This design was run with modified .lib files in place of the original ASAP7 PDK's. Gate delays, capacitances and power were changed (see the excerpt below), so these are not the results of the original ASAP7. The PDK's .lef, .gds and wire RC files are unchanged.

===== src/rtl/out_arb_6to1.sv =====
`default_nettype none
//==============================================================================
// Module  : out_arb_6to1
// Brief   : Round-robin wormhole output arbiter for the 6-port router.
//           Optional lock watchdog enabled by defining OUTARB_WATCHDOG_EN.
// Revision: 1.0
//==============================================================================
module out_arb_6to1 #(
  parameter int unsigned WDT_CYCLES = 255
) (
  input  logic       clk,
  input  logic       rst,
  input  logic [5:0] req,
  input  logic [5:0] tail,
  input  logic       ready_dn,
  output logic [5:0] mux_sel,
  output logic       busy,
  output logic       fire,
  output logic       wdt_err
);

  typedef enum logic [0:0] {
    ST_IDLE   = 1'b0,
    ST_LOCKED = 1'b1
  } state_e;

  state_e     state_q, state_d;
  logic [2:0] ptr_q, ptr_d;
  logic [5:0] sel_q, sel_d;

  logic       win_vld;
  logic [2:0] win_idx;
  logic [3:0] cand;
  logic       tail_fire;
  logic       wdt_release;

  assign fire      = |(sel_q & req) & ready_dn;
  assign tail_fire = fire & |(sel_q & tail);

  // First requester at or after ptr, wrapping 5 -> 0.
  always_comb begin
    win_vld = 1'b0;
    win_idx = 3'd0;
    cand    = 4'd0;
    for (int k = 0; k < 6; k++) begin
      cand = {1'b0, ptr_q} + 4'(k);
      if (cand >= 4'd6) begin
        cand = cand - 4'd6;
      end
      if (!win_vld && req[cand[2:0]]) begin
        win_vld = 1'b1;
        win_idx = cand[2:0];
      end
    end
  end

  always_comb begin
    state_d = state_q;
    ptr_d   = ptr_q;
    sel_d   = sel_q;
    case (state_q)
      ST_IDLE: begin
        if (win_vld) begin
          state_d = ST_LOCKED;
          sel_d   = 6'd1 << win_idx;
          ptr_d   = (win_idx == 3'd5) ? 3'd0 : win_idx + 3'd1;
        end
      end
      ST_LOCKED: begin
        if (tail_fire || wdt_release) begin
          state_d = ST_IDLE;
          sel_d   = 6'd0;
        end
      end
    endcase
  end

  always_ff @(posedge clk) begin
    if (rst) begin
      state_q <= ST_IDLE;
      ptr_q   <= 3'd0;
      sel_q   <= 6'd0;
    end else begin
      state_q <= state_d;
      ptr_q   <= ptr_d;
      sel_q   <= sel_d;
    end
  end

  assign mux_sel = sel_q;
  assign busy    = (state_q == ST_LOCKED);

`ifdef OUTARB_WATCHDOG_EN
  logic [15:0] wdt_q, wdt_d;
  logic        wdt_err_q;

  // A fire always wins over expiry, so the count only advances on stalls.
  always_comb begin
    wdt_d       = 16'd0;
    wdt_release = 1'b0;
    if (state_q == ST_LOCKED && !fire) begin
      if (wdt_q == 16'(WDT_CYCLES)) begin
        wdt_release = 1'b1;
      end else begin
        wdt_d = wdt_q + 16'd1;
      end
    end
  end

  always_ff @(posedge clk) begin
    if (rst) begin
      wdt_q     <= 16'd0;
      wdt_err_q <= 1'b0;
    end else begin
      wdt_q     <= wdt_d;
      wdt_err_q <= wdt_release;
    end
  end

  assign wdt_err = wdt_err_q;
`else
  logic [15:0] unused_wdt_cycles;
  assign unused_wdt_cycles = 16'(WDT_CYCLES);
  assign wdt_release       = 1'b0;
  assign wdt_err           = 1'b0;
`endif

endmodule
`default_nettype wire


===== config.mk =====
export PLATFORM = asap7
export DESIGN_NAME = out_arb_6to1
export DESIGN_NICKNAME = d
export VERILOG_FILES = /design/src/rtl/out_arb_6to1.sv
export SDC_FILE = /design/constraint.sdc
export NUM_CORES = 1
export LEC_CHECK = 0
export BUFFER_PORTS_ARGS = -buffer_cell BUFx2_ASAP7_75t_R
export CORE_UTILIZATION = 34
export CORNER = TC
export DETAILED_ROUTE_END_ITERATION = 8
export SYNTH_ARGS = -nofsm -noshare
export SYNTH_HDL_FRONTEND = slang
export SYNTH_SLANG_ARGS = --single-unit
export TC_NLDM_LIB_FILES = /design/modified/asap7sc7p5t_AO_RVT_TT_nldm_211120.lib /design/modified/asap7sc7p5t_INVBUF_RVT_TT_nldm_220122.lib /design/modified/asap7sc7p5t_OA_RVT_TT_nldm_211120.lib /design/modified/asap7sc7p5t_SIMPLE_RVT_TT_nldm_211120.lib /design/modified/asap7sc7p5t_SEQ_RVT_TT_nldm_220123.lib

===== constraint.sdc =====
# times in ps, capacitances in fF
create_clock -name clk -period 1200 [get_ports clk]
set_input_delay 300 -clock clk [delete_from_list [all_inputs] [get_ports clk]]
set_output_delay 300 -clock clk [all_outputs]
set_load 1 [all_outputs]

===== asap7_excerpts/config.mk =====
# From asap7/config.mk (excerpt)
# A value set with ?= is a default, which the design's own settings replace.
export DONT_USE_CELLS          = *x1p*_ASAP7* *xp*_ASAP7*
export DONT_USE_CELLS          += SDF* ICG*
export MIN_ROUTING_LAYER       ?= M2
export MIN_CLK_ROUTING_LAYER   ?= M4
export MAX_ROUTING_LAYER       ?= M7

===== asap7_excerpts/tech.lef =====
# From asap7/lef/asap7_tech_1x_201209.lef (excerpt)
LAYER M2
  TYPE ROUTING ;
  DIRECTION HORIZONTAL ;
  WIDTH 0.018 ;
  PITCH 0.045 0.036 ;
END M2
LAYER M3
  TYPE ROUTING ;
  DIRECTION VERTICAL ;
  PITCH 0.036 ;
  WIDTH 0.018 ;
END M3
LAYER M4
  TYPE ROUTING ;
  DIRECTION HORIZONTAL ;
  PITCH 0.048 ;
  WIDTH 0.024 ;
END M4
LAYER M5
  TYPE ROUTING ;
  DIRECTION VERTICAL ;
  PITCH 0.048 ;
  WIDTH 0.024 ;
END M5
LAYER M6
  TYPE ROUTING ;
  DIRECTION HORIZONTAL ;
  PITCH 0.064 ;
  WIDTH 0.032 ;
END M6
LAYER M7
  TYPE ROUTING ;
  DIRECTION VERTICAL ;
  PITCH 0.064 ;
  WIDTH 0.032 ;
  TYPE ROUTING ;
  DIRECTION VERTICAL ;
END M7
# From asap7/lef/asap7sc7p5t_28_R_1x_220121a.lef (excerpt)
SITE asap7sc7p5t
  CLASS CORE ;
  SIZE 0.054 BY 0.270 ;
END asap7sc7p5t

===== asap7_excerpts/setRC.tcl =====
# From asap7/setRC.tcl (excerpt)
# Resistance in kohm and capacitance in fF, per um of wire. Final timing uses extracted values instead.
set_layer_rc -layer M2 -resistance 4.62311E-02 -capacitance 1.84542E-01
set_layer_rc -layer M3 -resistance 3.63251E-02 -capacitance 1.53955E-01
set_layer_rc -layer M4 -resistance 2.03083E-02 -capacitance 1.89434E-01
set_layer_rc -layer M5 -resistance 1.93005E-02 -capacitance 1.71593E-01
set_layer_rc -layer M6 -resistance 1.18619E-02 -capacitance 1.76146E-01
set_layer_rc -layer M7 -resistance 1.25311E-02 -capacitance 1.47030E-01
set_wire_rc -signal -resistance 3.23151E-02 -capacitance 1.73323E-01
set_wire_rc -clock -resistance 5.13971E-02 -capacitance 1.44549E-01

===== asap7_excerpts/modified/cells.lib =====
/* Modified .lib (not the original ASAP7 values) */
/* Excerpt of the modified library that the flow read. Cells: for some kinds of gate, the type with
   the most total area after synthesis of run 1. Some cells of the worst setup path after synthesis
   of run 1 are included. Some of that path's arcs have their delay table, with only the index
   points near the path's slews and loads. Where several tables fit an arc's edges, the slowest sets
   its delay; tables that set no delay on this path are left out. Further tables are examples, with
   their first few index points only. Units and nominal conditions, the same in each file, are given
   once. Other cells, attributes and tables are omitted. */
/* /design/modified/asap7sc7p5t_AO_RVT_TT_nldm_211120.lib (modified) */
library (asap7sc7p5t_AO_RVT_TT_nldm_211120) {
  delay_model : table_lookup;
  capacitive_load_unit (1,ff);
  leakage_power_unit : "1pW";
  time_unit : "1ps";
  voltage_unit : "1V";
  input_threshold_pct_fall : 50;
  input_threshold_pct_rise : 50;
  nom_voltage : 0.7;
  output_threshold_pct_fall : 50;
  output_threshold_pct_rise : 50;
  slew_lower_threshold_pct_fall : 10;
  slew_lower_threshold_pct_rise : 10;
  slew_upper_threshold_pct_fall : 90;
  slew_upper_threshold_pct_rise : 90;
  lu_table_template (delay_template_7x7_x1) {
    variable_1 : input_net_transition;
    variable_2 : total_output_net_capacitance;
  }
  power_lut_template (power_template_7x7_x1) {
    variable_1 : input_transition_time;
    variable_2 : total_output_net_capacitance;
  }
  cell (AO221x1_ASAP7_75t_R) {
    area : 0.1458;
    leakage_power () {
      value : 269.282;
    }
    pin (Y) {
      direction : output;
      function : "(A1 * A2) + (B1 * B2) + (C)";
      max_capacitance : 46.08;
      internal_power () {
        related_pin : "C";
        when : "(!A1 * !A2 * !B1 * !B2)";
        rise_power (power_template_7x7_x1) {
          index_1 ("5, 10");
          index_2 ("0.72, 1.44, 2.88");
          values ( \
            "0.1218, 0.126697, 0.131295", \
            "0.118874, 0.123561, 0.128482" \
          );
        }
      }
    }
    pin (A1) {
      direction : input;
      capacitance : 0.533258;
      rise_capacitance : 0.525361;
      fall_capacitance : 0.533258;
    }
    pin (A2) {
      direction : input;
      capacitance : 0.494495;
      rise_capacitance : 0.491993;
      fall_capacitance : 0.494495;
    }
    pin (B1) {
      direction : input;
      capacitance : 0.585155;
      rise_capacitance : 0.584939;
      fall_capacitance : 0.585155;
    }
    pin (B2) {
      direction : input;
      capacitance : 0.547998;
      rise_capacitance : 0.547998;
      fall_capacitance : 0.541728;
    }
    pin (C) {
      direction : input;
      capacitance : 0.544274;
      rise_capacitance : 0.537035;
      fall_capacitance : 0.544274;
    }
  }
  cell (AO31x2_ASAP7_75t_R) {
    area : 0.23328;
    pin (Y) {
      direction : output;
      function : "(A1 * A2 * A3) + (B)";
      max_capacitance : 92.16;
      timing () {
        related_pin : "B";
        timing_sense : positive_unate;
        timing_type : combinational;
        when : "(A1 * A2 * !A3)";
        cell_fall (delay_template_7x7_x1) {
          index_1 ("20, 40");
          index_2 ("1.44, 2.88");
          values ( \
            "37.0099, 41.6177", \
            "45.3089, 50.0749" \
          );
        }
      }
    }
    pin (A1) {
      direction : input;
      capacitance : 1.25154;
      rise_capacitance : 1.23789;
      fall_capacitance : 1.25154;
    }
    pin (A2) {
      direction : input;
      capacitance : 1.16496;
      rise_capacitance : 1.16496;
      fall_capacitance : 1.16276;
    }
    pin (A3) {
      direction : input;
      capacitance : 1.15333;
      rise_capacitance : 1.15333;
      fall_capacitance : 1.15013;
    }
    pin (B) {
      direction : input;
      capacitance : 1.03031;
      rise_capacitance : 1.03031;
      fall_capacitance : 1.02892;
    }
  }
  cell (AOI211x1_ASAP7_75t_R) {
    area : 0.17496;
    pin (Y) {
      direction : output;
      function : "(!A1 * !B * !C) + (!A2 * !B * !C)";
      max_capacitance : 46.08;
      timing () {
        related_pin : "A2";
        timing_sense : negative_unate;
        timing_type : combinational;
        cell_rise (delay_template_7x7_x1) {
          index_1 ("10, 20");
          index_2 ("2.88, 5.76");
          values ( \
            "41.062, 66.2815", \
            "44.3268, 69.6414" \
          );
        }
      }
    }
    pin (A1) {
      direction : input;
      capacitance : 0.928128;
      rise_capacitance : 0.919098;
      fall_capacitance : 0.928128;
    }
    pin (A2) {
      direction : input;
      capacitance : 1.02272;
      rise_capacitance : 1.00488;
      fall_capacitance : 1.02272;
    }
    pin (B) {
      direction : input;
      capacitance : 0.995159;
      rise_capacitance : 0.979668;
      fall_capacitance : 0.995159;
    }
    pin (C) {
      direction : input;
      capacitance : 1.08953;
      rise_capacitance : 1.08953;
      fall_capacitance : 1.08877;
    }
  }
}
/* /design/modified/asap7sc7p5t_INVBUF_RVT_TT_nldm_220122.lib (modified) */
library (asap7sc7p5t_INVBUF_RVT_TT_nldm_211120) {
  lu_table_template (delay_template_7x7_x1) {
    variable_1 : input_net_transition;
    variable_2 : total_output_net_capacitance;
  }
  cell (BUFx6f_ASAP7_75t_R) {
    area : 0.1458;
    leakage_power () {
      value : 933.14;
    }
    pin (Y) {
      direction : output;
      function : "A";
      max_capacitance : 184.32;
      timing () {
        related_pin : "A";
        timing_sense : positive_unate;
        timing_type : combinational;
        cell_rise (delay_template_7x7_x1) {
          index_1 ("5, 10, 20");
          index_2 ("2.88, 5.76, 11.52");
          values ( \
            "19.9769, 23.2701, 29.0535", \
            "22.3311, 25.6175, 31.4092", \
            "26.8267, 30.0998, 35.8674" \
          );
        }
      }
    }
    pin (A) {
      direction : input;
      capacitance : 1.45547;
      rise_capacitance : 1.45404;
      fall_capacitance : 1.45547;
    }
  }
  cell (INVx1_ASAP7_75t_R) {
    area : 0.04374;
    leakage_power () {
      value : 66.5064;
    }
    pin (Y) {
      direction : output;
      function : "!A";
      max_capacitance : 46.08;
      timing () {
        related_pin : "A";
        timing_sense : negative_unate;
        timing_type : combinational;
        cell_rise (delay_template_7x7_x1) {
          index_1 ("5, 10, 20");
          index_2 ("0.72, 1.44, 2.88");
          values ( \
            "9.04837, 12.892, 20.4039", \
            "11.3962, 15.2168, 22.6799", \
            "15.1871, 20.0019, 27.7256" \
          );
        }
      }
    }
    pin (A) {
      direction : input;
      capacitance : 0.768711;
      rise_capacitance : 0.768711;
      fall_capacitance : 0.768362;
    }
  }
}
/* /design/modified/asap7sc7p5t_OA_RVT_TT_nldm_211120.lib (modified) */
library (asap7sc7p5t_OA_RVT_TT_nldm_211120) {
  lu_table_template (delay_template_7x7_x1) {
    variable_1 : input_net_transition;
    variable_2 : total_output_net_capacitance;
  }
  power_lut_template (power_template_7x7_x1) {
    variable_1 : input_transition_time;
    variable_2 : total_output_net_capacitance;
  }
  cell (OA211x2_ASAP7_75t_R) {
    area : 0.11664;
    pin (Y) {
      direction : output;
      function : "(A1 * B * C) + (A2 * B * C)";
      max_capacitance : 92.16;
      timing () {
        related_pin : "B";
        timing_sense : positive_unate;
        timing_type : combinational;
        when : "(A1 * A2 * C)";
        cell_fall (delay_template_7x7_x1) {
          index_1 ("5, 10, 20, 40");
          index_2 ("1.44, 2.88");
          values ( \
            "54.3895, 60.6036", \
            "57.0949, 63.3611", \
            "62.2105, 68.4464", \
            "73.9781, 80.1316" \
          );
        }
      }
    }
    pin (A1) {
      direction : input;
      capacitance : 0.590591;
      rise_capacitance : 0.584579;
      fall_capacitance : 0.590591;
    }
    pin (A2) {
      direction : input;
      capacitance : 0.625459;
      rise_capacitance : 0.625148;
      fall_capacitance : 0.625459;
    }
    pin (B) {
      direction : input;
      capacitance : 0.476513;
      rise_capacitance : 0.476513;
      fall_capacitance : 0.468934;
    }
    pin (C) {
      direction : input;
      capacitance : 0.489389;
      rise_capacitance : 0.489389;
      fall_capacitance : 0.478986;
    }
  }
  cell (OA21x2_ASAP7_75t_R) {
    area : 0.10206;
    leakage_power () {
      value : 288.072;
    }
    pin (Y) {
      direction : output;
      function : "(A1 * B) + (A2 * B)";
      max_capacitance : 92.16;
      internal_power () {
        related_pin : "B";
        when : "(!A1 * A2)";
        rise_power (power_template_7x7_x1) {
          index_1 ("5, 10, 20");
          index_2 ("1.44, 2.88");
          values ( \
            "0.145887, 0.152937", \
            "0.142777, 0.149614", \
            "0.139262, 0.142428" \
          );
        }
      }
    }
    pin (A1) {
      direction : input;
      capacitance : 0.671168;
      rise_capacitance : 0.662045;
      fall_capacitance : 0.671168;
    }
    pin (A2) {
      direction : input;
      capacitance : 0.707718;
      rise_capacitance : 0.706548;
      fall_capacitance : 0.707718;
    }
    pin (B) {
      direction : input;
      capacitance : 0.692911;
      rise_capacitance : 0.692911;
      fall_capacitance : 0.683784;
    }
  }
}
/* /design/modified/asap7sc7p5t_SIMPLE_RVT_TT_nldm_211120.lib (modified) */
library (asap7sc7p5t_SIMPLE_RVT_TT_nldm_211120) {
  lu_table_template (delay_template_7x7_x1) {
    variable_1 : input_net_transition;
    variable_2 : total_output_net_capacitance;
  }
  cell (AND2x2_ASAP7_75t_R) {
    area : 0.08748;
    leakage_power () {
      value : 266.619;
    }
    pin (Y) {
      direction : output;
      function : "(A * B)";
      max_capacitance : 92.16;
    }
    pin (A) {
      direction : input;
      capacitance : 0.478493;
      rise_capacitance : 0.478493;
      fall_capacitance : 0.465402;
    }
    pin (B) {
      direction : input;
      capacitance : 0.521059;
      rise_capacitance : 0.520765;
      fall_capacitance : 0.521059;
    }
  }
  cell (AND5x2_ASAP7_75t_R) {
    area : 0.2916;
    pin (Y) {
      direction : output;
      function : "(A * B * C * D * E)";
      max_capacitance : 368.64;
      timing () {
        related_pin : "E";
        timing_sense : positive_unate;
        timing_type : combinational;
        cell_rise (delay_template_7x7_x1) {
          index_1 ("40, 80, 160");
          index_2 ("5.76, 11.52");
          values ( \
            "74.1245, 91.571", \
            "79.9919, 97.6216", \
            "87.7833, 105.669" \
          );
        }
      }
    }
    pin (A) {
      direction : input;
      capacitance : 0.987441;
      rise_capacitance : 0.981644;
      fall_capacitance : 0.987441;
    }
    pin (B) {
      direction : input;
      capacitance : 0.939481;
      rise_capacitance : 0.939481;
      fall_capacitance : 0.905683;
    }
    pin (C) {
      direction : input;
      capacitance : 0.96804;
      rise_capacitance : 0.96804;
      fall_capacitance : 0.93359;
    }
    pin (D) {
      direction : input;
      capacitance : 0.938142;
      rise_capacitance : 0.938142;
      fall_capacitance : 0.897613;
    }
    pin (E) {
      direction : input;
      capacitance : 0.925585;
      rise_capacitance : 0.925585;
      fall_capacitance : 0.886642;
    }
  }
  cell (NAND2x1_ASAP7_75t_R) {
    area : 0.08748;
    leakage_power () {
      value : 229.001;
    }
    pin (Y) {
      direction : output;
      function : "(!A) + (!B)";
      max_capacitance : 46.08;
      timing () {
        related_pin : "A";
        timing_sense : negative_unate;
        timing_type : combinational;
        cell_rise (delay_template_7x7_x1) {
          index_1 ("5, 10");
          index_2 ("0.72, 1.44");
          values ( \
            "13.4902, 17.3437", \
            "15.7203, 19.7002" \
          );
        }
      }
    }
    pin (A) {
      direction : input;
      capacitance : 0.980281;
      rise_capacitance : 0.980281;
      fall_capacitance : 0.944431;
    }
    pin (B) {
      direction : input;
      capacitance : 0.980428;
      rise_capacitance : 0.978955;
      fall_capacitance : 0.980428;
    }
  }
  cell (NOR2x1_ASAP7_75t_R) {
    area : 0.08748;
    leakage_power () {
      value : 131.3;
    }
    pin (Y) {
      direction : output;
      function : "(!A * !B)";
      max_capacitance : 46.08;
      timing () {
        related_pin : "A";
        timing_sense : negative_unate;
        timing_type : combinational;
        cell_rise (delay_template_7x7_x1) {
          index_1 ("5, 10, 20");
          index_2 ("0.72, 1.44, 2.88");
          values ( \
            "13.0096, 16.9424, 24.69", \
            "15.1173, 19.0811, 26.869", \
            "18.4636, 22.8743, 30.704" \
          );
        }
      }
    }
    pin (A) {
      direction : input;
      capacitance : 1.37186;
      rise_capacitance : 1.32033;
      fall_capacitance : 1.37186;
    }
    pin (B) {
      direction : input;
      capacitance : 1.39354;
      rise_capacitance : 1.39354;
      fall_capacitance : 1.39015;
    }
  }
  cell (OR2x2_ASAP7_75t_R) {
    area : 0.08748;
    pin (Y) {
      direction : output;
      function : "(A) + (B)";
      max_capacitance : 92.16;
      timing () {
        related_pin : "B";
        timing_sense : positive_unate;
        timing_type : combinational;
        cell_rise (delay_template_7x7_x1) {
          index_1 ("20, 40");
          index_2 ("1.44, 2.88");
          values ( \
            "34.3985, 39.4468", \
            "42.7604, 47.9166" \
          );
        }
        cell_fall (delay_template_7x7_x1) {
          index_1 ("40, 80");
          index_2 ("1.44, 2.88");
          values ( \
            "49.8992, 55.1129", \
            "62.4825, 67.929" \
          );
        }
      }
    }
    pin (A) {
      direction : input;
      capacitance : 0.577657;
      rise_capacitance : 0.564822;
      fall_capacitance : 0.577657;
    }
    pin (B) {
      direction : input;
      capacitance : 0.593671;
      rise_capacitance : 0.593671;
      fall_capacitance : 0.592297;
    }
  }
  cell (OR3x1_ASAP7_75t_R) {
    area : 0.08748;
    leakage_power () {
      value : 176.828;
    }
    pin (Y) {
      direction : output;
      function : "(A) + (B) + (C)";
      max_capacitance : 46.08;
    }
    pin (A) {
      direction : input;
      capacitance : 0.67432;
      rise_capacitance : 0.67432;
      fall_capacitance : 0.67193;
    }
    pin (B) {
      direction : input;
      capacitance : 0.630491;
      rise_capacitance : 0.617587;
      fall_capacitance : 0.630491;
    }
    pin (C) {
      direction : input;
      capacitance : 0.630817;
      rise_capacitance : 0.616709;
      fall_capacitance : 0.630817;
    }
  }
  cell (TIELOx1_ASAP7_75t_R) {
    area : 0.04374;
    leakage_power () {
      value : 4.2052;
    }
    pin (L) {
      direction : output;
      function : "0";
    }
  }
  cell (XNOR2x2_ASAP7_75t_R) {
    area : 0.16038;
    leakage_power () {
      value : 515.651;
    }
    pin (Y) {
      direction : output;
      function : "(A * B) + (!A * !B)";
      max_capacitance : 92.16;
      timing () {
        related_pin : "A";
        timing_sense : positive_unate;
        timing_type : combinational;
        when : "B";
        cell_rise (delay_template_7x7_x1) {
          index_1 ("5, 10");
          index_2 ("1.44, 2.88, 5.76");
          values ( \
            "20.3331, 23.7646, 29.6576", \
            "21.4052, 24.8363, 30.7304" \
          );
        }
      }
    }
    pin (A) {
      direction : input;
      capacitance : 1.20609;
      rise_capacitance : 1.20081;
      fall_capacitance : 1.20609;
    }
    pin (B) {
      direction : input;
      capacitance : 1.16603;
      rise_capacitance : 1.16603;
      fall_capacitance : 1.03635;
    }
  }
}
/* /design/modified/asap7sc7p5t_SEQ_RVT_TT_nldm_220123.lib (modified) */
library (asap7sc7p5t_SEQ_RVT_TT_nldm_220123) {
  lu_table_template (delay_template_7x7) {
    variable_1 : input_net_transition;
    variable_2 : total_output_net_capacitance;
  }
  power_lut_template (passive_power_template_7x1) {
    variable_1 : input_transition_time;
  }
  cell (DFFHQNx1_ASAP7_75t_R) {
    area : 0.2916;
    leakage_power () {
      value : 319.334;
    }
    pin (QN) {
      direction : output;
      function : "IQN";
      max_capacitance : 46.08;
      timing () {
        related_pin : "CLK";
        timing_sense : non_unate;
        timing_type : rising_edge;
        cell_rise (delay_template_7x7) {
          index_1 ("5, 10");
          index_2 ("0.72, 1.44, 2.88");
          values ( \
            "60.0136, 66.2509, 76.4095", \
            "62.2225, 68.4668, 78.6276" \
          );
        }
      }
    }
    pin (CLK) {
      direction : input;
      capacitance : 0.474736;
      rise_capacitance : 0.474467;
      fall_capacitance : 0.474736;
      internal_power () {
        when : "(!D * !QN)";
        fall_power (passive_power_template_7x1) {
          index_1 ("5, 10");
          values ( \
            "0.464808, 0.462028" \
          );
        }
      }
    }
    pin (D) {
      direction : input;
      capacitance : 0.558822;
      rise_capacitance : 0.558822;
      fall_capacitance : 0.555706;
    }
    ff (IQN,IQNN) {
      clocked_on : "CLK";
      next_state : "!D";
    }
  }
}

Results with the modified .lib:
Word-level counts from Yosys, hierarchy flattened
Cells that the tools add are included.

cells by class
  bitwise logic cells = 5
  equal/unequal tests = 3
  muxes and demuxes = 37
  divide/modulo/power cells = 0
  order comparisons = 12
  shift-type cells = 1
  reduce and logical (&&, ||, !) cells = 14
  multipliers = 0
  add/sub/neg operators = 12

operators with widths
  operator                                                                              number
  3-bit two-way mux                                                                     13
  3-bit by 4-bit less-than comparator with 1-bit output (second input constant)         6
  4-bit by 3-bit greater-or-equal comparator with 1-bit output (second input constant)  5
  1-bit binary-select mux with 3-bit select                                             6
  3-bit subtractor (second input constant)                                              6
  1-bit two-way mux                                                                     14
  6-bit bitwise AND                                                                     2
  6-bit two-way mux                                                                     2
  6-bit case mux with 2 select lines                                                    1
  6-bit OR reduction                                                                    2
  3-bit by 2-bit adder with 4-bit output (second input constant)                        2
  3-bit by 3-bit adder with 4-bit output (second input constant)                        2
  1-bit by 3-bit left shift with 6-bit output (first input constant)                    1
  1-bit logical AND                                                                     5
  1-bit logical NOT                                                                     5
  3-bit by 1-bit adder with 4-bit output (second input constant)                        1
  2-bit AND reduction                                                                   2
  3-bit by 1-bit adder with 3-bit output (second input constant)                        1
  3-bit equality test (second input constant)                                           1
  3-bit greater-or-equal comparator (second input constant)                             1
  1-bit bitwise AND                                                                     2
  2-bit by 1-bit inequality test with 1-bit output (second input constant)              1
  2-bit inequality test (second input constant)                                         1
  1-bit case mux with 2 select lines                                                    1
  1-bit inverter                                                                        1

storage, ports and cells
  memory bits (writable) = 0
  latch bits = 0
  memories = 0
  register bits after elaboration = 10
  output and inout port bits = 9
  bits in read-only memories = 0

Depth between registers and ports, before layout
Gate-level depths: netlist of run 1.

  depth in word-level cells = 23
  mapped depth = 12
  gate-level depth less buffers = 9

Worst setup path after synthesis of run 1
Ideal clock, no wire load.

  path kind = input to register
  start = in req[3]
  end = reg sel_q[0], in the netlist mux_sel[0]
  stages on the path = 10
  data required time = 1174.0 ps
  setup time = 26.0 ps
  buffers on the path = 1
  data arrival time = 747.6 ps
  setup slack = 426.4 ps
  cell sequence = AO21x1 OA211x2 AO31x2 AOI211x1 AND5x2 OR2x2 BUFx6f OAI21x1 OR2x2 AOI21x1

on the way
  longest elaborated chain between the ends = 21
  elaborated cells between the ends (all ways) = 44

RTL lines
  item                                         RTL line  RTL
  from (decl)                                  13        input logic [5:0] req,
  1-bit binary-select mux with 3-bit select    50        if (!win_vld && req[cand[2:0]]) begin
  1-bit two-way mux (implied by the code)      50
  1-bit two-way mux                            50
  1-bit logical NOT                            50
  1-bit logical AND                            50
  1-bit two-way mux                            50
  1-bit logical NOT                            50
  1-bit logical AND                            50
  (+5 left out)                                --
  1-bit logical AND                            50
  1-bit two-way mux                            50
  1-bit logical NOT                            50
  1-bit logical AND                            50
  3-bit two-way mux                            50
  1-bit by 3-bit left shift with 6-bit output  65        sel_d = 6'd1 << win_idx;
  6-bit two-way mux                            63        if (win_vld) begin
  6-bit case mux with 2 select lines           61        case (state_q)
  to (signal assigned)                         86        sel_q <= sel_d;
  to (decl)                                    29        logic [5:0] sel_q, sel_d;

Parallel ways exist; a longest one is shown, timed or not. The select of a mux whose other input is x is not followed.
A chain may end at the register's enable or synchronous reset.

Worst setup path after layout of run 1
  start = in req[3]
  end = out fire

on the way
  longest elaborated chain between the ends = 3

RTL lines
  item                RTL line  RTL
  6-bit bitwise AND   37        assign fire = |(sel_q & req) & ready_dn;
  6-bit OR reduction  37
  1-bit bitwise AND   37
  to (decl)           18        output logic fire,

No other way between the ends.

Use of the excerpt's cells after synthesis of run 1
cells by type
  cell              number  area (um2)
  DFFHQNx1          10      2.916
  OA21x2            12      1.225
  AO221x1           8       1.166
  AND2x2            13      1.137
  NOR2x1            10      0.875
  BUFx6f            4       0.583
  OA211x2           5       0.583
  AOI211x1          3       0.525
  INVx1             12      0.525
  NAND2x1           6       0.525
  OR3x1             6       0.525
  OR2x2             4       0.350
  XNOR2x2           2       0.321
  AND5x2            1       0.292
  AO31x2            1       0.233
  TIELOx1           1       0.044
  other types (27)  71      8.369
  all cells         169     20.193

Slew, load and delay along the worst setup path after synthesis of run 1
Ideal clock, no wire load.

start of the path
  path kind = input to register
  arrival at the input port = 300.0 ps

arc by arc
  cell      arc      edge in and out  slew at the input (ps)  fanout  load capacitance (fF)  arc delay (ps)  arrival at the output (ps)
  AO21x1    A2 -> Y  fall -> fall     0.0                     1       0.47                   24.8            324.8
  OA211x2   B -> Y   fall -> fall     15.5                    1       1.03                   58.1            382.9
  AO31x2    B -> Y   fall -> fall     22.0                    2       1.56                   38.2            421.2
  AOI211x1  A2 -> Y  fall -> rise     15.0                    7       4.17                   54.0            475.2
  AND5x2    E -> Y   rise -> rise     97.4                    3       3.82                   75.7            550.9
  OR2x2     B -> Y   rise -> rise     36.8                    1       1.45                   41.5            592.4
  BUFx6f    A -> Y   rise -> rise     18.2                    5       5.74                   29.3            621.7
  OAI21x1   B -> Y   rise -> fall     17.5                    6       6.75                   45.9            667.6
  OR2x2     B -> Y   fall -> fall     77.2                    1       1.09                   60.3            727.9
  AOI21x1   A2 -> Y  fall -> rise     18.6                    1       0.56                   19.7            747.6

end of the path
  data arrival time = 747.6 ps
  data required time = 1174.0 ps
  setup slack = 426.4 ps

Results with the modified .lib:
==> metrics list, run 1 <==
- Status: complete, no violations
- Finished Cell Area: 22.6 µm²
- Power per cell area: 6490 nW/µm²
- The number of gates resized after CTS was 0.
* Cell area reported after detailed placement: 22.2 µm²
- Depth of the CTS H-tree: 1
- Number of standard-cell rows in the floorplan: 28
- Smallest hold slack: 103 ps
- The number of nets handed over by synthesis was 184.
- The min-delay analysis places its worst path in the category reg -> reg.
- Setup bufs post-CTS: 0
- Setup violations remaining at the end of the flow were counted as 0.
- Between clock sinks in the finished design, the worst skew comes to 3.35 ps.
- Achievable clock frequency: 1.22 GHz
* Maximum ir drop on the vdd rail: 1.10 mV
- TritonCTS built the clock tree.
* Total of flip-flops plus latches after synthesis: 10
* Required time at the endpoint of the critical path: 900 ps
- Post-layout worst setup margin: 380 ps
- Dominant synthesized flop cell: DFFHQNx1
* Xor/xnor cell area share of the yosys netlist: 2.38%
- Area share of the leading cell type in the synthesized netlist: 14.4%
- Clock tree synthesis inserted a total of 3 buffers.
- Of the cells placed in the final design, the portion with a size suffix greater than 1 is 44.1%.
- CP startpoint kind: input port
* Router iterations before antenna repair: 2
* Horizontal die dimension: 9.71 µm
- The total count of hold-check failures in the final report is 0.
- 24 I/O pins were placed.
- Of the synthesized area, sequential elements account for 14.4%.
- Quantity of hold-fixing buffers added after cts: 0
* Transition at the pin with the smallest max-transition slack: 220 ps
* Simple-gate portion of the synthesized area: 30.9%
* Syn Area/Cell: 0.119 µm²
- For this run, the number of Yosys warnings is 1.
- Root buffer cell: BUFx2
* Setup TNS: 0 ps
* Data arrival time of the critical path: 520 ps
* CP endpoint kind: output port
* Die Span Y: 9.71 µm
- The congestion estimate from routability-driven global placement came to 0.506.
* Top post-synthesis cells by area: DFFHQNx1, OA21x2, AO221x1, AND2x2, NOR2x1
* Buffers added on ports: 22
* Number of maximum-capacitance constraint violations: 0
* Fraction of the cycle the final worst path needs: 68.3%
- The mapped netlist covers 20.2 µm².
* Minimum period implied by the final worst setup slack: 820 ps
* WL final: 438 µm
* Final #Nets: 202
* Post-synthesis instance total: 169
- Inserted Diodes: 0
* Worst relative slew slack: 31.4%
* Layout overhead on the synthesized area: 11.9%
* Wire length of the first global-routing pass: 702 µm
- Largest area contributor in the synthesized netlist: DFFHQNx1
- The floorplan step defined a die boundary enclosing 94.2 µm².
* Place WS: 358 ps
* Source-to-sink clock delay at the later pin of the worst-skew pair: 58 ps
- Global routing used 5.68% of the available tracks.
- Final core utilization: 39.0%
- After clock tree synthesis, the clock-pin slew on the worst setup and hold paths is 29 ps.
- Largest family of logic cells by synthesized area: compound AO/OA/AOI/OAI gates
- Entering global routing, the biggest net connects 19 pins.
- Most frequent cells in the layout: BUFx2, AND2x2, INVx1, OA21x2
* Leftover overflow at the end of global routing: 0
* Core Region: 58.0 µm²
* Maximum buffer depth of the clock tree: 2
- For this block, the initial DRC count from the detailed router was 42.
* Number of sinks driven by the clock tree: 10
- Leaving out fill and tap cells, the most frequent cell in the layout is BUFx2.
- Wirelength per Cell: 1.81 µm
- Max Slew Vio Count: 0
- Placed wire-length estimate after detailed placement: 356 µm
- Setup repair after global routing left no endpoint under its margin.
* Share of flip-flops with an asynchronous set or reset: 0%
* Initial Util: 34.8%
- Startpoint-to-endpoint class of the critical path: in -> out
- Synth cell types: 43
* DRC violations left: 0
* Leak pwr: 33.8 nW
- Adder and majority cell fraction of the synthesized area: 0%
* Number of global-route vias before repair: 1501
- Of all nets on the critical path, the largest fanout is 6.
- Summing the areas of all compound-gate instances in the mapped netlist gives 41.4% of the synthesized area.
- Count of antenna-violating nets left after detailed routing: 0
* Via density per instance: 7.04
- Count of vias placed by the detailed router: 1703
report_power, final:
| part | internal, W | leakage [nW] | switching (W) |
|---|---|---|---|
| clock network | 0.00000509 | 1.01 | 0.00000381 |
| registers | 0.0000134 | 3.10 | 0.00000772 |
| logic | 0.0000522 | 29.7 | 0.0000644 |
| total | 0.0000707 | 33.8 | 0.0000759 |
per-layer routing:
metal	wire, µm	global-route usage (%)	vias up	share of wire, %
M4	26	1.27	21	5.9
M2	180	13.6	933	41
M5	14	1.58	0	3.2
M1	-	-	659	-
M7	0	0	-	0
M6	0	0	0	0
M3	216	11.0	90	49
final cells by class:
class / instances / area [µm²]
multi-input cells: 131 / 15.1
inverters: 17 / 0.831
repair buffers: 23 / 1.69
well taps: 56 / 1.63
tie cells: 1 / 0.0437
fillers: 302 / 35.4
clock buffers: 4 / 0.394
flip-flops and latches: 10 / 2.92
critical path, stage by stage:
cell,delay [ps]
BUFx2,33
AO22x1,53
AO221x1,52
OA21x2,47
BUFx2,33
kinds of logic (layout without fill, tap and decap cells):
logic type	count (synthesis)	count (layout)
flip-flops	10	10
AND/OR/NAND/NOR	62	62
buffers and inverters	27	44
AO/OA/AOI/OAI	66	66
XOR/XNOR	3	3
other	1	1
state kept, by name (all words and copies together), names as in the netlist:
signal	flops
ptr_q	3
mux_sel	6
busy	1
cells in the mapped netlist, types with 3 or more instances:
| cell type | count |
|---|---|
| AND2x2 | 13 |
| AND3x1 | 8 |
| AO21x1 | 8 |
| AO221x1 | 8 |
| AO22x1 | 4 |
| AO22x2 | 3 |
| AOI211x1 | 3 |
| AOI21x1 | 5 |
| AOI22x1 | 3 |
| BUFx6f | 4 |
| DFFHQNx1 | 10 |
| INVx1 | 12 |
| INVx2 | 4 |
| NAND2x1 | 6 |
| NOR2x1 | 10 |
| NOR3x1 | 4 |
| OA211x2 | 5 |
| OA21x2 | 12 |
| OAI21x1 | 7 |
| OR2x2 | 4 |
| OR3x1 | 6 |
through the flow:
stage,instances,power [W]
after CTS,242,0.000146
after global placement,238,0.000138
after global routing,242,0.000153
after floorplan,169,0.000128
after detailed placement,238,0.000138
final,242,0.000147
worst paths after layout:
check | start | cells after the start | endpoint | slack (ps)
max | req[3] | 5 | fire | 380
min | mux_sel[0] | 2 | mux_sel[0] | 103
max reg2reg | ptr_q[2] | 9 | mux_sel[0] | 441
min reg2reg | mux_sel[0] | 2 | mux_sel[0] | 103
Power figures use the tool's default switching activity.
==> inputs of run 2 (changes only) <==
--- a/config.mk
+++ b/config.mk
@@ -5,6 +5,7 @@
 export SDC_FILE = /design/constraint.sdc
 export NUM_CORES = 1
 export LEC_CHECK = 0
+export ABC_AREA = 1
 export BUFFER_PORTS_ARGS = -buffer_cell BUFx2_ASAP7_75t_R
 export CORE_UTILIZATION = 34
 export CORNER = TC
==> constraint.sdc (replaced) <==
# times in ps, capacitances in fF
create_clock -name clk -period 802 [get_ports clk]
set_input_delay 200.5 -clock clk [delete_from_list [all_inputs] [get_ports clk]]
set_output_delay 200.5 -clock clk [all_outputs]
set_load 1 [all_outputs]
Results with the modified .lib:
==> run 2 against run 1 <==
Net effect: final area grew 6.6%; cell count grew 11%; critical path depth grew 10; global-route usage shrank 0.85 points; clock power grew 46%; total power grew 66%; critical endpoint is now mux_sel[4]; largest cell class unchanged.
==> metrics list, run 2 <==
* Maximum ir drop on the vdd rail: 1.78 mV
- Core Region: 61.7 µm²
* DRC violations left: 0
- Using the TritonRoute via totals, the vias-per-cell ratio works out to 5.53.
- Setup repair after global routing left no endpoint under its margin.
- The most critical setup path has its endpoint at mux_sel[4].
- CP Buf/Inv Count: 4
- Fraction of layout cells with a size suffix above 1: 26.2%
* Maximum number of pins on one net before global-route repair: 13
- Flop pwr share: 11.5%
- Counting distinct cell types in the post-synthesis netlist gives 31.
- The floorplan step set the die width to 9.91 µm.
- Share of flip-flops with an asynchronous set or reset: 0%
- Worst r2r src: ptr_q[0]
* Net Switching: 0.000148 W
* Total power after layout: 0.000243 W
- Data arrival time of the critical path: 744 ps
* Area taken by flip-flops and latches: 2.92 µm²
- In this run the worst hold path is classified as reg -> reg.
- Required time at the endpoint of the critical path: 842 ps
- Synth cell count leaders: NAND2x1, INVx1, AOI21x1
* WL final: 372 µm
* Cell depth of the worst setup path: 15
- Synthesis produced a netlist with a net count of 204.
* Total of flip-flops plus latches after synthesis: 10
* Number of standard-cell rows in the floorplan: 29
- The number of gates resized after CTS was 0.
* Max stage delay on crit path: 128 ps
* Placed wire-length estimate after detailed placement: 332 µm
- Clock-pin slew was measured on the worst setup and hold paths at 28 ps.
* Worst relative slew slack: 51.9%
* RD Place Congestion: 0.551
* Cts bufs inserted: 3
- Detailed Route Iter0 Violations: 26
* Post-layout worst setup margin: 97.5 ps
* Layout overhead on the synthesized area: 13.2%
- Quantity of hold-fixing buffers added after cts: 0
- The first detailed-routing pass ran for 4 iterations.
* Maximum buffer depth of the clock tree: 2
- The first global-routing pass estimated 633 µm of wire.
- CP startpoint kind: flip-flop
* Total area of multi-input combinational cells: 15.8 µm²
- Crit-path cells: BUFx3 -> NAND2x1 -> OAI21x1 -> NAND2x1 -> NAND3x1 -> INVx1 -> AND4x1 -> NAND3x1 -> INVx1 -> NAND2x1 -> NAND2x1 -> INVx1 -> NAND2x1 -> NAND2x1 -> AOI21x1
- Status: complete, no violations
- For the pin with the worst max-slew slack, the measured transition is 154 ps.
* Inserted Diodes: 0
- Final count of hold timing violations: 0
- Achievable clock frequency: 1.42 GHz
- The initial utilization of the core area, before any placement, comes to 34.5%.
* Crit-path most repeated cell: NAND2x1
- Measured along the y axis, the die boundary spans 9.91 µm.
- Clock Skews: 3.98 ps
- Cell internal pwr: 0.0000957 W
* Wirelength per Cell: 1.39 µm
- The setup check on the worst reg-to-reg path leaves a slack of 97 ps.
- In this run switching power makes up 60.7% of total power.
- Buffers added on ports: 22
- The synthesized netlist devotes 3.01% of its cell area to XOR and XNOR gates.
- Number of maximum-capacitance constraint violations: 0
- Boundary pin count: 24
- Most frequent cells in the layout: NAND2x1, INVx1, BUFx2, AOI21x1, NAND3x1
* Depth of the CTS H-tree: 1
- After clock tree synthesis, the setup repair step added 0 buffers.
* Final #Nets: 226
* Cell class contributing the biggest share of worst-path delay: simple AND/OR/NAND/NOR gates
- Critical R2R Capture: mux_sel[4]
* Setup TNS: 0 ps
- Most repeated cell in the gate-level netlist after synthesis: NAND2x1
* Area of the die: 98.2 µm²
* Logic pwr share: 83.2%
* Most common library cell in the layout ignoring fill and taps: NAND2x1
- In the finished design, the share of the clock period the worst path needs comes to 87.8%.
* Root buffer cell: BUFx2
- Leftover overflow at the end of global routing: 0
* Relative contribution of the clock network to total power: 5.3%
* Worst setup path start: ptr_q[0]
- Summed over all cells, the static leakage comes to 36.9 nW.
- At the placement stage, the worst setup path has a slack of 81.6 ps.
- Netlist area before placement: 21.3 µm²
- Power per cell area: 10100 nW/µm²
* Compound-gate portion of the synthesized area: 22.9%
- Max Slew Vio Count: 0
- Cell with the largest stage delay on the worst path: DFFHQNx1
- The top cell type by area accounts for 19.7% of the synthesized area.
- The detail route stage leaves a number of antenna-violating nets equal to 0.
- Yosys attributes the largest share of cell area to NAND2x1, DFFHQNx1, AOI21x1, NAND3x1, INVx1.
- Post-synthesis instance total: 189
- The synthesized netlist devotes 48.3% of its cell area to simple gates.
- Across every metal layer, demand over resource in global routing totals 4.83%.
- The worst setup path is of the reg -> reg kind.
- Hold timing on the final database bottoms out at a slack of 113 ps.
- Counting cells, the worst reg-to-reg path comes to 15.
- Synthesis warning total: 1
- Setup Viol. Count Final: 0
- The number of global-route vias before repair is 1464.
- Largest family of logic cells by synthesized area: simple AND/OR/NAND/NOR gates
- Dominant synthesized flop cell: DFFHQNx1
* Source-to-sink clock delay at the later pin of the worst-skew pair: 57 ps
* CP endpoint kind: flip-flop
- The layout has 341 filler cells.
- Adder and majority cell fraction of the synthesized area: 0%
- Clock tree from TritonCTS: done
* Syn Area/Cell: 0.113 µm²
- Across all layers, the routed design uses 1481 vias.
- For the finished layout, the period the worst path requires is 705 ps.
- Number of sinks driven by the clock tree: 10
- The biggest area contributor in the post-synthesis netlist is NAND2x1.
* Portion of the post-synthesis area used by sequential elements: 13.7%
- The register with the most flip-flops in the layout has 6 of them.
- Critical Path Fanout Max: 12
[run 2: cell count changes after synthesis, moves of 4 or more]
| cell | delta |
|---|---|
| AO21x1 | -5 |
| AND2x2 | -8 |
| AOI21x1 | +13 |
| NAND3x1 | +13 |
| OA21x2 | -10 |
| OR2x2 | -4 |
| OR3x1 | -5 |
| NAND2x1 | +42 |
| AO221x1 | -7 |
| INVx1 | +18 |
| OA211x2 | -4 |
[run 2: stage by stage]
step	area [µm²]	instances	utilization, %
2_1_floorplan	21.3	189	-
3_3_place_gp	23.7	264	38.4
3_5_place_dp	23.7	264	38.4
4_1_cts	24.1	268	39.0
5_1_grt	24.1	268	39.0
6_report	24.1	268	39.0
[run 2: how the worst min path moves through the flow]
stage | from | end | slack [ps] | cells after the start
after global placement | mux_sel[1] | mux_sel[1] | 114 | 3
after floorplan | mux_sel[2] | mux_sel[2] | 110 | 3
after CTS | mux_sel[1] | mux_sel[1] | 113 | 3
final | mux_sel[1] | mux_sel[1] | 113 | 3
after detailed placement | mux_sel[1] | mux_sel[1] | 113 | 3
after global routing | mux_sel[0] | mux_sel[0] | 120 | 3
[run 2: tightest hold or removal path, cell delays in order (launching register included)]
cell and delay (ps):
DFFHQNx1 67, INVx1 22, NAND2x1 25, AOI21x1 18
[run 2: area by class of cell]
cell class                      count  share of cell area, %
Multi-Input combinational cell    138                   65.5
Tap cell                           58                   7.02
Timing Repair Buffer               23                   7.02
Inverter                           34                   6.53
Clock buffer                        4                   1.63
Sequential cell                    10                   12.1
Tie cell                            1                  0.181
[run 2: power groups by stage]
stage          Combinational, W   Clock, W  Sequential (W)
5_1_grt                0.000214  0.0000135       0.0000285
2_1_floorplan          0.000196          0       0.0000227
4_1_cts                0.000204  0.0000131       0.0000281
6_report               0.000203  0.0000130       0.0000280
3_5_place_dp           0.000203          0       0.0000287
3_3_place_gp           0.000205          0       0.0000286
[run 2: per-layer routing]
layer,routed length [µm],vias to the layer above,track usage (%)
M2,158,762,11.5
M1,-,641,-
M3,176,55,9.44
M7,0,-,0
M4,19,23,0.827
M5,17,0,1.68
M6,0,0,0
[run 2: cell families (layout without fill, tap and decap cells)]
group | after synthesis | count (layout)
AND/OR/NAND/NOR | 94 | 94
AO/OA/AOI/OAI | 40 | 40
buffers and inverters | 40 | 61
flip-flops | 10 | 10
XOR/XNOR | 4 | 4
other | 1 | 1
